`src/rtl/fft_rom_streamer.sv`:
```
// fft_rom_streamer: reads the whole sample ROM in address order and emits it as one framed valid/ready stream.
module fft_rom_streamer #(
  parameter int ADDR_WIDTH = 10,
  parameter int DATA_WIDTH = 16
) (
  input  logic                  clk,
  input  logic                  rst,
  input  logic                  start,
  output logic [ADDR_WIDTH-1:0] rom_addr,
  output logic                  rom_en,
  input  logic [DATA_WIDTH-1:0] rom_data,
  output logic [DATA_WIDTH-1:0] m_data,
  output logic                  m_valid,
  input  logic                  m_ready,
  output logic                  m_sof,
  output logic                  m_eof,
  output logic                  busy,
  output logic                  done
);
  typedef enum logic [1:0] {IDLE, RUN, DRAIN} state_t;
  state_t state, state_n;
  logic [ADDR_WIDTH:0] issue_cnt;
  logic [ADDR_WIDTH-1:0] issue_addr, last_addr;
  logic inflight, in_sof, in_eof, pop, last_issue, s1, f1;
  logic [1:0] occ, pos;
  logic [DATA_WIDTH-1:0] d1;
  assign issue_addr = issue_cnt[ADDR_WIDTH-1:0];
  assign last_issue = &issue_addr;
  assign m_valid = |occ;
  assign pop = m_valid & m_ready;
  assign pos = occ - {1'b0, pop};
  assign busy = state != IDLE;
  assign rom_addr = rom_en ? issue_addr : last_addr;
  // A read is issued only if the sample it returns is guaranteed a free buffer slot.
  always_comb begin
    rom_en = state == RUN && ({1'b0, occ} + {2'b0, inflight} - {2'b0, pop}) <= 3'd1;
    state_n = state;
    case (state)
      IDLE:    state_n = start ? RUN : IDLE;
      RUN:     state_n = rom_en && last_issue ? DRAIN : RUN;
      DRAIN:   state_n = pop && m_eof ? IDLE : DRAIN;
      default: state_n = IDLE;
    endcase
  end
  always_ff @(posedge clk) begin
    if (rst) begin
      state <= IDLE;
      issue_cnt <= '0;
      last_addr <= '0;
      inflight <= 1'b0;
      in_sof <= 1'b0;
      in_eof <= 1'b0;
      occ <= 2'd0;
      m_data <= '0;
      m_sof <= 1'b0;
      m_eof <= 1'b0;
      d1 <= '0;
      s1 <= 1'b0;
      f1 <= 1'b0;
      done <= 1'b0;
    end else begin
      state <= state_n;
      done <= state == DRAIN && pop && m_eof;
      inflight <= rom_en;
      occ <= occ + {1'b0, inflight} - {1'b0, pop};
      if (state == IDLE && start) issue_cnt <= '0;
      if (rom_en) begin
        issue_cnt <= issue_cnt + 1'b1;
        last_addr <= issue_addr;
        in_sof <= issue_cnt == '0;
        in_eof <= last_issue;
      end
      // Second entry is zeroed when it shifts to the head so an empty slot never holds stale tags.
      if (pop) begin
        m_data <= d1;
        m_sof <= s1;
        m_eof <= f1;
        d1 <= '0;
        s1 <= 1'b0;
        f1 <= 1'b0;
      end
      if (inflight && pos == 2'd0) begin
        m_data <= rom_data;
        m_sof <= in_sof;
        m_eof <= in_eof;
      end
      if (inflight && pos == 2'd1) begin
        d1 <= rom_data;
        s1 <= in_sof;
        f1 <= in_eof;
      end
    end
  end
endmodule

```
`config.mk`:
```
export PLATFORM = ihp-sg13g2
export DESIGN_NAME = fft_rom_streamer
export DESIGN_NICKNAME = d
export VERILOG_FILES = /design/src/rtl/fft_rom_streamer.sv
export SDC_FILE = /design/constraint.sdc
export NUM_CORES = 1
export LEC_CHECK = 0
export BUFFER_PORTS_ARGS = -buffer_cell sg13g2_buf_2
export CAP_MARGIN = 20
export CORE_UTILIZATION = 58
export DETAILED_ROUTE_END_ITERATION = 16
export MAX_ROUTING_LAYER = Metal4
export PLACE_DENSITY = 0.9
export SETUP_SLACK_MARGIN = 0.5
export SLEW_MARGIN = 20
export SYNTH_ARGS = -nofsm -noshare
export SYNTH_HDL_FRONTEND = slang
export SYNTH_SLANG_ARGS = --single-unit
```
`constraint.sdc`:
```
create_clock -name clk -period 1.4 [get_ports clk]
set_input_delay 0.28 -clock clk [delete_from_list [all_inputs] [get_ports clk]]
set_output_delay 0.28 -clock clk [all_outputs]
set_load 0.01 [all_outputs]
```
## After elaboration in Yosys (flattened, before gate mapping)

Cells that the tools add are included.

- Word-level logic and storage cells: 60
- Memory bits (read-only): 0
- Bits of input ports: 20
- Flip-flop bits (word level): 65
- Output and inout bits: 32
- RAM bits: 0
- Memories: 0
- Latch bits: 0

- Divide/modulo/power cells: 0
- Magnitude comparators: 1
- Reduce and logical (&&, ||, !) cells: 17
- Multiply operators: 0
- Equality and inequality tests: 3
- $add $sub $neg: 6
- Bitwise operators: 1
- Muxes and demuxes: 18
- Shifts and indexed selects: 0

Operators by type and width:

| operator | number |
|---|---|
| 16-bit 2-to-1 mux | 4 |
| 11-bit 2-to-1 mux | 2 |
| 11-bit by 1-bit adder with 11-bit output (second input constant) | 1 |
| 11-bit logical NOT | 1 |
| 10-bit 2-to-1 mux | 1 |
| 10-bit AND reduction | 1 |
| 1-bit logical AND | 8 |
| 1-bit 2-to-1 mux | 8 |
| 2-bit nonzero test | 4 |
| 2-bit one-hot mux with 3 select lines | 1 |
| 2-bit by 1-bit == test with 1-bit output (second input constant) | 2 |
| 2-bit logical NOT | 2 |
| 2-bit 2-to-1 mux | 2 |
| 2-bit by 1-bit subtractor with 2-bit output | 2 |
| 2-bit by 1-bit adder with 3-bit output | 1 |
| 3-bit by 1-bit <= comparator with 1-bit output (second input constant) | 1 |
| 3-bit by 1-bit subtractor with 3-bit output | 1 |
| 2-bit by 1-bit adder with 2-bit output | 1 |
| 2-bit == test (second input constant) | 1 |
| 2-bit OR reduction | 1 |
| 1-bit AND | 1 |

## Depth between registers and ports, before layout

Gate-level depths: netlist of the first run.

- Depth after elaboration: 8
- Mapped depth: 7

## Least setup slack after synthesis of the first run

Ideal clock, no wire load.

- Kind: register to output
- From: register inflight
- To: output port rom_addr[2]
- Arrival: 845 ps
- Required time: 1120 ps
- Stages on the path, launching flop included: 7
- Path slack: 275 ps
- Path through: dfrbpq_1 -> buf_8 -> o21ai_1 -> a21oi_1 -> buf_2 -> o21ai_1 -> nand2_1

- Word-level cells in the longest chain between the ends: 5

RTL lines:

| element | RTL line | source |
|---|---|---|
| start: declaration | 24 | `logic inflight, in_sof, in_eof, pop, last_issue, s1, f1;` |
| start signal: assignment | 64 | `inflight <= rom_en;` |
| 2-bit by 1-bit adder with 3-bit output | 36 | `rom_en = state == RUN && ({1'b0, occ} + {2'b0, inflight} - {2'b0, pop}) <= 3'd1;` |
| 3-bit by 1-bit subtractor with 3-bit output | 36 |  |
| 3-bit by 1-bit <= comparator with 1-bit output | 36 |  |
| 1-bit logical AND | 36 |  |
| 10-bit 2-to-1 mux | -- |  |
| end: declaration | 9 | `output logic [ADDR_WIDTH-1:0] rom_addr,` |

No other way between the ends.

## Worst setup path after layout of the first run

- From: register occ[0]
- To: register last_addr[2]

- Word-level cells in the longest chain between the ends: 6
- Elaborated cells on any way between the ends: 7
- Those cells by class: 2 x add/sub; 1 x order compare; 1 x mux; 1 x bitwise; 2 x reduce/logical

RTL lines:

| element | RTL line | source |
|---|---|---|
| start: declaration | 25 | `logic [1:0] occ, pos;` |
| start signal: assignment | 65 | `occ <= occ + {1'b0, inflight} - {1'b0, pop};` |
| branches (longest 2 deep; another with 2-bit by 1-bit adder with 3-bit output) | -- |  |
| 3-bit by 1-bit subtractor with 3-bit output (*) | 36 |  |
| 3-bit by 1-bit <= comparator with 1-bit output (*) | 36 |  |
| 1-bit logical AND (*) | 36 |  |
| 10-bit 2-to-1 mux (*) | -- |  |
| end signal: assignment | 69 | `last_addr <= issue_addr;` |
| end: declaration | 23 | `logic [ADDR_WIDTH-1:0] issue_addr, last_addr;` |

Every way passes the cells marked *.
A chain may end at the register's enable or synchronous reset.

==> results of run 1 <==
cells by family (layout without fill, tap and decap cells):
kind of cell	count (synthesis)	after routing	share of synthesized area, %
other	1	65	0.115
buffers and inverters	38	234	5.78
and+or+nand+nor	165	165	22.4
AOI/OAI and AO/OA	88	88	14.5
DFF	65	65	50.4
muxes	22	22	6.32
xor gates and xnor gates	2	2	0.460
worst min-delay path by stage:
stage,end,cells after the start
floorplan,last_addr[0],2
global placement,done,2
detailed placement,last_addr[9],2
CTS,last_addr[4],2
global route,last_addr[4],2
finish,last_addr[4],2
sequential cells by signal, summed over array words and instances (netlist names):
name,flops
occ,2
state,2
m_sof,1
s1,1
inflight,1
done,1
d1,16
in_sof,1
m_data,16
f1,1
issue_cnt,11
in_eof,1
last_addr,10
m_eof,1
cell usage in the layout (no fill, tap or decap), drive strengths merged, types with 2 or more instances in the layout:
cell / count
nor2b: 4
nand2b: 5
o21ai: 20
nor2: 42
and2: 5
nand2: 35
mux2: 22
inv: 20
a22oi: 6
or2: 2
nand3b: 4
a21oi: 34
a221oi: 2
tiehi: 65
nand4: 5
nand3: 34
nor3: 23
buf: 214
nor4: 3
a21o: 26
dfrbpq: 65
cells in the mapped netlist:
cell	n	area, µm²
sg13g2_or3_1	1	12.7
sg13g2_nand2_1	35	254
sg13g2_inv_1	5	27.2
sg13g2_nor2_1	42	305
sg13g2_nand2b_1	5	45.4
sg13g2_tiehi	1	7.26
sg13g2_nor3_1	21	191
sg13g2_buf_1	19	138
sg13g2_and4_1	1	14.5
sg13g2_mux2_1	22	399
sg13g2_buf_8	5	118
sg13g2_nor3_2	2	32.7
sg13g2_a21oi_1	34	308
sg13g2_dfrbpq_1	65	3180
sg13g2_nand4_1	5	54.4
sg13g2_and2_1	5	45.4
sg13g2_buf_2	9	81.6
sg13g2_xnor2_1	1	14.5
sg13g2_nor4_1	3	32.7
sg13g2_nand3_1	34	308
sg13g2_and3_1	1	12.7
sg13g2_xor2_1	1	14.5
sg13g2_o21ai_1	20	181
sg13g2_or2_1	2	18.1
sg13g2_nand3b_1	4	50.8
sg13g2_nor2b_1	4	36.3
sg13g2_a21o_1	26	330
sg13g2_a22oi_1	6	65.1
sg13g2_a221oi_1	2	29.0
worst register-to-register path, stage by stage, from the launching register on:
cell	delay, ns
sg13g2_dfrbpq_2	0.19
sg13g2_o21ai_1	0.17
sg13g2_a21o_2	0.19
sg13g2_buf_2	0.09
sg13g2_nand3_1	0.12
sg13g2_buf_1	0.11
sg13g2_buf_2	0.08
sg13g2_buf_2	0.07
sg13g2_buf_1	0.06
sg13g2_buf_1	0.06
sg13g2_buf_1	0.06
sg13g2_buf_1	0.06
sg13g2_buf_1	0.06
sg13g2_buf_1	0.07
sg13g2_a21oi_2	0.05
timing repair:
action                     4_1_cts  5_1_grt
gates resized for setup         51       93
setup endpoints to repair       93       97
setup buffers                   60       39
pin swaps                       23       34
final cells by class:
class	count	area [µm²]	area share [%]
Tie cell	65	472	5.05
Multi-Input combinational cell	277	2990	32.0
Clock buffer	17	392	4.19
Clock inverter	15	81.6	0.874
Sequential cell	65	3210	34.3
Timing Repair Buffer	197	2170	23.2
Inverter	5	29.0	0.311
stage by stage:
stage / setup TNS (ns) / std cells / hold slack, ns / utilization, %
5_1_grt: -2.44 / 641 / 0.0898 / 88.3
2_1_floorplan: 0 / 445 / 0.292 / -
6_report: -1.55 / 641 / 0.0987 / 88.3
3_5_place_dp: 0 / 510 / 0.304 / 68.8
3_3_place_gp: 0 / 510 / 0.302 / 68.8
4_1_cts: -1.25 / 602 / 0.0862 / 79.7
power by group through the flow:
stage          clock network (mW)  logic, mW  registers [mW]
3_5_place_dp                    0      0.340            2.65
2_1_floorplan                   0      0.236            2.65
6_report                     1.52      0.589            2.63
3_3_place_gp                    0      0.327            2.65
5_1_grt                      1.62      0.628            2.63
4_1_cts                      1.48      0.409            2.62
per-layer routing:
layer,GRT usage (%),vias to the layer above,share of wire (%)
Metal5,-,-,0
Metal4,0.505,0,15
Metal3,12.9,380,34
Metal2,29.9,1904,52
Metal1,-,1825,-
==> results.md, run 1 <==
- The worst vdd rail ir drop is 4300 µV.
- The number of instances in the synthesized netlist is 381.
- Setup repair after global routing could not meet its margin everywhere.
- The post-layout minimum cycle time is 1.58 ns.
- The number of pins exceeding their max-slew limit in the final report is 0.
- For the pin with the worst max-slew slack, the measured transition is 0.273 ns.
- The number of antenna violations at the first check in global routing was 0.
- For this block, the initial DRC count from the detailed router was between 400 and 500.
- The net switching fraction of the power is between 20 and 25%.
- For this block, the routed nets add up to 19300 µm of wire.
- Clock-pin slew was measured on the worst setup and hold paths at around 0.03 ns.
- The count of TritonRoute iterations in the first routing pass is 5.
- The capturing element type of the critical path is a flip-flop.
- For this design the static power due to leakage is between 150 and 200 nW.
- The post-cts hold buffer count is 0.
- The fill cell total of the finished layout is between 200 and 300.
- Of the cells placed in the final design, the portion with a size suffix greater than 1 is about 28%.
- The root buffer selected by CTS is sg13g2_buf_4.
- The number of antenna diodes is 0.
- For this design the total switching power over the nets is 0.965 mW.
- The clock insertion delay at the later pin of the skew report is 0.34 ns.
- The number of top-level design ports is between 50 and 60.
- The startpoint identified for the worst hold timing path is rst.
- The final reports fail on fanout limit, setup timing.
- The share of total power in the clock network is between 30% and 40%.
- The Metal4 wire length is roughly 2800 µm.
- The aggregate global-route resource usage is 14.3%.
- For the worst setup path, the data required time is 1.62 ns.
- The dominant delay contributor by cell family on the critical path is buffers and inverters.
- The maximum fanout count along the critical path is 5.
- The setup clock skew after layout is 0.00482 ns.
- The kind of critical path is flip-flop to flip-flop.
- In the detailed route, the total length drawn on Metal3 is 6540 µm.
- The part of the total power dissipated in combinational logic is roughly an eighth.
- The cell internal power dissipation is approximately 3.8 mW.
- The average wire length per cell after detail routing is 30.0 µm.
- The post-place setup slack is about 0.08 ns.
- The relative slew slack is between 80 and 90%.
- At the worst endpoint, the arrival time is about 1.8 ns.
- Among all stages on the critical path, the largest delay is contributed by sg13g2_dfrbpq_2.
- Among the stages of the critical path, the cell type that occurs most often is sg13g2_buf_1.
- The post-detailed-placement cell area is 7280 µm².
- The final-stage net count is 648.
- The ratio of total power to cell area is just over 500 nW/µm².
- The relative contribution of sequential cells to total power is a little under three fifths.
- The number of hold violations in the final report is 0.
- For this run, the slowest stage of the critical path takes roughly 0.19 ns.
- Following the worst setup path forward leads to its endpoint at last_addr[2].
- After synthesis the cells add up to ~6300 µm².
- The tap cell count is 0.
- The first global-routing pass estimated between 20000 and 25000 µm of wire.
- Port buffering added 51 buffers.
- Across the run, the number of max-cap violations was 0.
- The HPWL after detailed placement is a little over 9000 µm.
- The number of distinct library cell variants in the gate-level netlist after synthesis is 29.
- In this run the critical register-to-register path is captured at last_addr[2].
- The final critical path takes up 113% of the cycle.
- The total number of H-tree levels is 4.
- The synthesized area per cell is ~17 µm².
- The Metal2 wire length is approximately 10000 µm.
- The setup slack on the worst flop-to-flop path is -0.18 ns.
- In this run, CTS created clock tree buffers numbering 17.
- The core area is approximately 11000 µm².
- The initial standard-cell utilization of the core is 59.7%.
- Using the TritonRoute via totals, the vias-per-cell ratio works out to about 6.4.
- For this run, the number of Yosys warnings is 1.
- The number of nets with antenna violations after detailed routing is 0.
- The number of rows created at floorplan is 27.
- The remaining global-route overflow is 0.
- The full die area is slightly below 20000 µm².
- The area growth from synthesis to layout is 48.0%.
- The number of register bits inferred by synthesis is 65.
- In this run the critical register-to-register path is launched from occ[0].
- The CTS sink count is 65.
- The horizontal die dimension is 139 µm.
- The max-fanout violation count came to 1.
- STA classifies the critical path startpoint as a flip-flop.
- The setup violation total in the final timing report is 11.
- The clock passes through at most 2 buffers.
- The number of cells on the worst reg-to-reg path is 14.
- The height of the die is 139 µm.
- The critical path runs through a total of 14 cells.
- The design draws around 4.7 mW.
- The portion of the post-synthesis area used by sequential elements is 50.4%.
- The placer congestion estimate is about 0.61.
- In the post-route analysis, the smallest setup slack over all paths is -0.181 ns.
- The highest attainable clock frequency is 632 MHz.
- The number of DRC violations after detailed routing is 0.
- The via count of the routed design is 4109.
- Together, buffers and inverters on the worst path number 10.
- After routing the design area is just over 9000 µm².
- Traced cell by cell, the critical path runs through o21ai_1, a21o_2, buf_2, nand3_1, buf_1, buf_2, buf_2, buf_1, buf_1, buf_1, buf_1, buf_1, buf_1, a21oi_2.
- The flow ran to the end, but the final reports show violations.
- The largest net degree at the start of global routing is 17.
- The TritonCTS clock tree is done.
- The most critical setup path has its startpoint at occ[0].
- The via count of the first global-routing pass came to 3432.
- The worst min-delay path class is input port to flip-flop.
Note: power is estimated with default switching activity, not from simulation.
==> run 2: changes to the inputs <==
- CTS_CLUSTER_DIAMETER: default -> 30
- SETUP_SLACK_MARGIN: 0.5 -> 0.15
==> results.md, run 2 (same netlist as run 1, synthesis figures left out) <==
- The flow ran to the end, but the final reports show violations.
- The checks that failed: fanout limit, setup timing.
- The maximum fanout count along the critical path is 8 (+3).
- The number of hold violations in the final report is 0 (unchanged).
- The root buffer selected by CTS is sg13g2_buf_4.
- The reported leakage power is 202 nW (+17%).
- The via density per instance came to 5.92 (-7.6%).
- The remaining global-route overflow is 0 (unchanged).
- The largest net degree at the start of global routing is 17 (unchanged).
- The relative slew slack is 83.5% (-5.7 points).
- The total number of H-tree levels is 4 (unchanged).
- The first-iteration detailed-routing DRC count is 291 (-41%).
- The horizontal die dimension came to 139 µm (unchanged).
- In this run the most critical hold path is launched from rom_data[15].
- TritonCTS built the clock tree.
- The number of nets with antenna violations after detailed routing is 0 (unchanged).
- The setup clock skew after layout is 0.00351 ns (-0.00130 ns).
- The placer congestion estimate is 0.586 (-3.5%).
- The wire length of the first global-routing pass is 20100 µm (-11%).
- The max-fanout violation count came to 1 (unchanged).
- Setup repair after global routing could not meet its margin everywhere.
- The worst setup path is captured at a flip-flop.
- The startpoint of the worst-slack reg-to-reg timing path is occ[0].
- The largest registers in the layout are d1: 16 flops, m_data: 16 flops, issue_cnt: 11 flops.
- The final-stage net count is 610 (-5.9%).
- The number of rows created at floorplan is 27 (unchanged).
- The post-layout minimum cycle time came to 1.65 ns (+0.0700 ns).
- The number of antenna violations at the first check in global routing came to 0 (unchanged).
- The HPWL after detailed placement came to 8590 µm (-8.2%).
- Compared with the post-synthesis result, the final layout area differs by 31.8%.
- The tap cell count was 0 (unchanged).
- The setup violation total in the final timing report was 21 (+10).
- The number of pins exceeding their max-slew limit in the final report is 0 (unchanged).
- The CTS sink count is 65 (unchanged).
- The average wire length per cell after detail routing came to 22.5 µm (-25%).
- The leading cell type in the layout, fill and taps excluded is sg13g2_buf_1.
- The transition time of the tightest slew-check pin is 0.415 ns (+0.142 ns).
- The worst setup path is of the flip-flop to flip-flop kind.
- The worst-case clock buffer depth is 2 (unchanged).
- The ratio of final minimum period to clock period was 118% (+5.0 points).
- The post-detailed-placement cell area is 7270 µm² (about the same).
- The share of layout cells above drive strength 1 is 17.7% (-10 points).
- The full die area is 19400 µm² (unchanged).
- The via count of the first global-routing pass is 3268 (-4.8%).
- The worst path setup slack after routing came to -0.251 ns (-0.0700 ns).
- The arrival time of data at the critical path endpoint came to 1.86 ns (+0.06 ns).
- The core area is 10600 µm² (unchanged).
- The highest attainable clock frequency is 606 MHz (-4.2%).
- The max-cap violation count is 0 (unchanged).
- The worst min-delay path class is input port to flip-flop.
- The number of DRC violations after detailed routing is 0 (unchanged).
- The detailed-route wire length is 13600 µm (-29%).
- The clock transition at the register clock pins on the worst setup and hold paths after CTS was 0.03 ns (about the same).
- The port buffer count is 51 (unchanged).
- The final design utilization came to 78.7% (-9.7 points).
- The clock insertion delay at the later pin of the skew report is 0.33 ns (about the same).
- The count of TritonRoute iterations in the first routing pass was 5 (unchanged).
- The overall power of the completed layout is 4.46 mW (-5.8%).
- In the layout the commonest cells are 80 x sg13g2_buf_1, 71 x sg13g2_buf_2, 65 x sg13g2_tiehi, 63 x sg13g2_dfrbpq_1, 41 x sg13g2_nor2_1.
- The initial standard-cell utilization of the core is 59.7% (unchanged).
- The total non-filler cell area in the finished layout is 8320 µm² (-11%).
- The number of buffers inserted during clock tree synthesis is 17 (unchanged).
- The height of the die is 139 µm (unchanged).
- The worst path required time is 1.60 ns (-0.02 ns).
- The ratio of total power to cell area is 536 nW/µm² (+5.7%).
- STA classifies the critical path startpoint as a flip-flop.
- The via count of the routed design is 3570 (-13%).
- The total negative slack was -3.07 ns (-1.52 ns).
- The worst vdd rail ir drop is 9210 µV (+110%).
- The number of top-level design ports is 52 (unchanged).
- The post-place setup slack was 0.0886 ns (+0.00631 ns).
- The worst setup path startpoint is occ[0].
- The aggregate global-route resource usage is 12.7% (-1.6 points).
- The number of antenna diodes is 0 (unchanged).
==> run 2: cell count changes in the layout (fill, tap and decap cells not counted), moves of 12 or more <==
cell             before  now
sg13g2_buf_1        100   80
sg13g2_buf_8         40   20
sg13g2_dfrbpq_1      51   63
sg13g2_dfrbpq_2      14    2
sg13g2_nor2_1        15   41
sg13g2_nor2_2        27    1
==> run 2: path summary, 6_finish.rpt <==
kind                                endpoint  slack [ns]  cells past startpoint
worst max-delay path            last_addr[7]       -0.25                     14
worst min-delay path                  d1[15]        0.14                      3
worst max register to register  last_addr[7]       -0.25                     14
worst min register to register            s1        0.32                      2
==> run 2: timing repair <==
action	in CTS	in global routing
hold buffers	0	0
setup endpoints to repair	35	62
resized for setup	11	24
pin swaps	8	17
setup buffers	32	30
==> run 2: power by group <==
part           total (mW)  switching [mW]  internal [mW]
registers            2.62          0.0251           2.60
clock network        1.45           0.559          0.892
logic               0.388           0.224          0.164
total                4.46           0.808           3.65
==> run 2: final cells by class <==
cell class | instances | area [µm²]
Sequential cell | 65 | 3190
Timing Repair Buffer | 159 | 1380
Tie cell | 65 | 472
Clock inverter | 15 | 81.6
Inverter | 5 | 27.2
Clock buffer | 17 | 392
Multi-Input combinational cell | 277 | 2790
Fill cell | 412 | 2260
==> run 2: metrics by stage <==
stage               instances  hold slack [ns]
floorplan                 445            0.290
global placement          509            0.301
detailed placement        509            0.308
CTS                       573            0.120
global route              603            0.113
finish                    603            0.138
==> run 2: per-layer routing <==
layer | part of all wire [%] | global-route usage, % | vias to the layer above | routed length, µm
Metal3 | 38 | 12.1 | 225 | 5140
Metal4 | 8.9 | 0.457 | 0 | 1200
Metal1 | - | - | 1752 | -
Metal5 | 0 | - | - | 0
Metal2 | 53 | 25.7 | 1593 | 7240
==> run 2: worst max-delay path, stage by stage, from the launching register on <==
cell and delay, ns:
sg13g2_dfrbpq_2 0.19, sg13g2_o21ai_1 0.18, sg13g2_a21oi_2 0.16, sg13g2_buf_8 0.12, sg13g2_o21ai_1 0.14, sg13g2_buf_1 0.11, sg13g2_buf_1 0.07, sg13g2_buf_1 0.06
sg13g2_buf_1 0.06, sg13g2_buf_1 0.07, sg13g2_buf_1 0.08, sg13g2_buf_1 0.07, sg13g2_buf_1 0.06, sg13g2_buf_1 0.07, sg13g2_a21oi_1 0.09
==> run 3: changes to the inputs <==
- CORE_UTILIZATION: 58 -> 60
- PLACE_DENSITY: 0.9 -> 0.93
- clock period: 1.4 -> 2.04 ns (I/O delays scaled with it)
==> results.md, run 3 (same netlist as run 1, synthesis figures left out) <==
- The flow ran to the end, but the final reports show violations.
- The final reports fail on fanout limit.
- The via count of the first global-routing pass is 3049 (-6.7%).
- Setup repair after global routing left no endpoint under its margin.
- The Metal2 wire length came to 6560 µm (-9.3%).
- The reported leakage power is 195 nW (-3.3%).
- The maximum fanout count along the critical path came to 7 (-1).
- The post-place setup slack is 0.386 ns (+0.298 ns).
- The total number of H-tree levels is 4 (unchanged).
- The initial standard-cell utilization of the core is 62.8% (+3.2 points).
- The number of buffers inserted during clock tree synthesis is 17 (unchanged).
- The largest net degree at the start of global routing was 17 (unchanged).
- The post-cts hold buffer count was 0 (unchanged).
- The worst min-delay path class is input port to flip-flop.
- The port buffer count is 51 (unchanged).
- The TritonCTS clock tree is done.
- The number of nets with antenna violations after detailed routing is 0 (unchanged).
- The height of the die was 138 µm (-1.3%).
- The clock transition at the register clock pins on the worst setup and hold paths after CTS is 0.03 ns (about the same).
- The fill cell total of the finished layout is 409 (-0.73%).
- The detailed-route wire length is 11900 µm (-12%).
- The highest layer touched by signal routing is Metal4.
- The first-iteration detailed-routing DRC count came to 276 (-5.2%).
- The total negative slack came to 0 ns (+3.07 ns).
- The remaining global-route overflow is 0 (unchanged).
- The clock insertion delay at the later pin of the skew report came to 0.33 ns (about the same).
- The max-fanout violation count is 1 (unchanged).
- The number of hold violations in the final report is 0 (unchanged).
- The share of layout cells above drive strength 1 came to 14.9% (-2.8 points).
- The worst setup path is launched from a flip-flop.
- The worst setup path is captured at an output port.
- In the final layout, the registers with the most flip-flops are d1: 16 flops, m_data: 16 flops, issue_cnt: 11 flops.
- The core area is 10000 µm² (-5.0%).
- The aggregate global-route resource usage is 12.3% (-0.36 points).
- The HPWL after detailed placement is 8870 µm (+3.3%).
- The highest attainable clock frequency is around 560 MHz.
- The wire length of the first global-routing pass came to 19300 µm (-4.4%).
- The setup violation total in the final timing report is 0 (-100%).
- The worst path required time is 1.63 ns (+0.03 ns).
- The via count of the routed design came to 3137 (-12%).
- The number of antenna violations at the first check in global routing came to 0 (unchanged).
- The number of antenna diodes is 0 (unchanged).
- The max-cap violation count is 0 (unchanged).
- Leaving out fill and tap cells, the most frequent cells in the layout are 65 x sg13g2_tiehi, 63 x sg13g2_dfrbpq_1, 54 x sg13g2_buf_2, 42 x sg13g2_nor2_1, 38 x sg13g2_buf_1.
- The number of top-level design ports came to 52 (unchanged).
- The placer congestion estimate is 0.621 (+6.0%).
- The final-stage net count was 544 (-11%).
- The count of TritonRoute iterations in the first routing pass was 4 (-1).
- The setup clock skew after layout came to 0.00457 ns (+0.00106 ns).
- The CTS sink count came to 65 (unchanged).
- After layout, the minimum clock period comes to 1.78 ns.
- The area used by multi-input combinational logic is 2780 µm² (-0.33%).
- The number of pins exceeding their max-slew limit in the final report was 0 (unchanged).
- The Metal3 routed wirelength is 4780 µm (-6.9%).
- The number of DRC violations after detailed routing is 0 (unchanged).
- The ratio of total power to cell area is 392 nW/µm² (-27%).
- The worst path setup slack after routing is 0.260 ns (+0.511 ns).
- The Metal4 wire length is 544 µm (-55%).
- The worst vdd rail ir drop is 4820 µV (-48%).
- The tap cell count came to 0 (unchanged).
- The root buffer selected by CTS is sg13g2_buf_4.
- The transition time of the tightest slew-check pin is 0.501 ns (+0.0869 ns).
- The worst-case clock buffer depth is 2 (unchanged).
- Compared with the post-synthesis result, the final layout area differs by 22.2%.
- The horizontal die dimension is 138 µm (-1.3%).
- The number of rows created at floorplan is 26 (-3.7%).
- The setup path with the least slack is of type flip-flop to output port.
- Leaving out fill and tap cells, the most frequent cell in the layout is sg13g2_tiehi.
- The area occupied by registers came to 3190 µm² (unchanged).
- The relative slew slack is 80.0% (-3.5 points).
- The via density per instance is 5.84 (-1.3%).
- The average wire length per cell after detail routing is 22.1 µm (-1.7%).
- The full die area is 18900 µm² (-2.5%).
- The ratio of final minimum period to clock period is slightly below 90%.
- The arrival time of data at the critical path endpoint came to 1.37 ns (-0.49 ns).
run 3: cell count changes in the layout (fill, tap and decap cells not counted), sizes merged:
cell,previous run,this run
buf,176,110
run 3: critical path, cell delays in order (launching register included):
cell,delay (ns)
sg13g2_dfrbpq_2,0.22
sg13g2_o21ai_1,0.20
sg13g2_a21oi_2,0.15
sg13g2_buf_4,0.13
sg13g2_o21ai_1,0.15
sg13g2_nand2_1,0.10
sg13g2_buf_2,0.10
run 3: what timing repair did:
action | 4_1_cts | 5_1_grt
endpoints found under the setup margin | 8 | 9
setup buffers | 1 | 4
gates resized for setup | 3 | 7
pin swaps | 1 | 5
run 3: worst paths after layout:
| path | from | to | slack [ns] | depth (start not counted) |
|---|---|---|---|---|
| max | inflight | rom_addr[1] | 0.26 | 6 |
| min | rom_data[7] | d1[7] | 0.27 | 3 |
| max reg2reg | occ[1] | m_data[6] | 0.50 | 7 |
| min reg2reg | in_sof | s1 | 0.32 | 2 |
run 3: per-stage QoR:
stage	area (µm²)	hold slack (ns)	cells	total power, mW	utilization, %
floorplan	6780	0.290	445	1.97	-
global placement	7170	0.301	500	2.04	71.4
detailed placement	7170	0.307	500	2.04	71.4
CTS	7670	0.249	533	3.03	76.3
global route	7720	0.244	537	3.13	76.8
finish	7720	0.265	537	3.02	76.8
run 3: cell type report:
cell class,count,share of cell area (%)
repair buffers,93,10.1
flip-flops and latches,65,41.3
tie cells,65,6.11
inverters,5,0.353
clock buffers,17,5.08
clock inverters,15,1.06
multi-input cells,277,36.0
run 3: routing by layer:
metal   global-route usage [%]  vias up
Metal1                       -     1622
Metal4                   0.146        0
Metal5                       -        -
Metal2                    24.5     1397
Metal3                    12.4      118
run 3: power breakdown:
| group | switching [mW] | internal [mW] |
|---|---|---|
| clock | 0.376 | 0.612 |
| sequential | 0.0196 | 1.78 |
| combinational | 0.140 | 0.0935 |
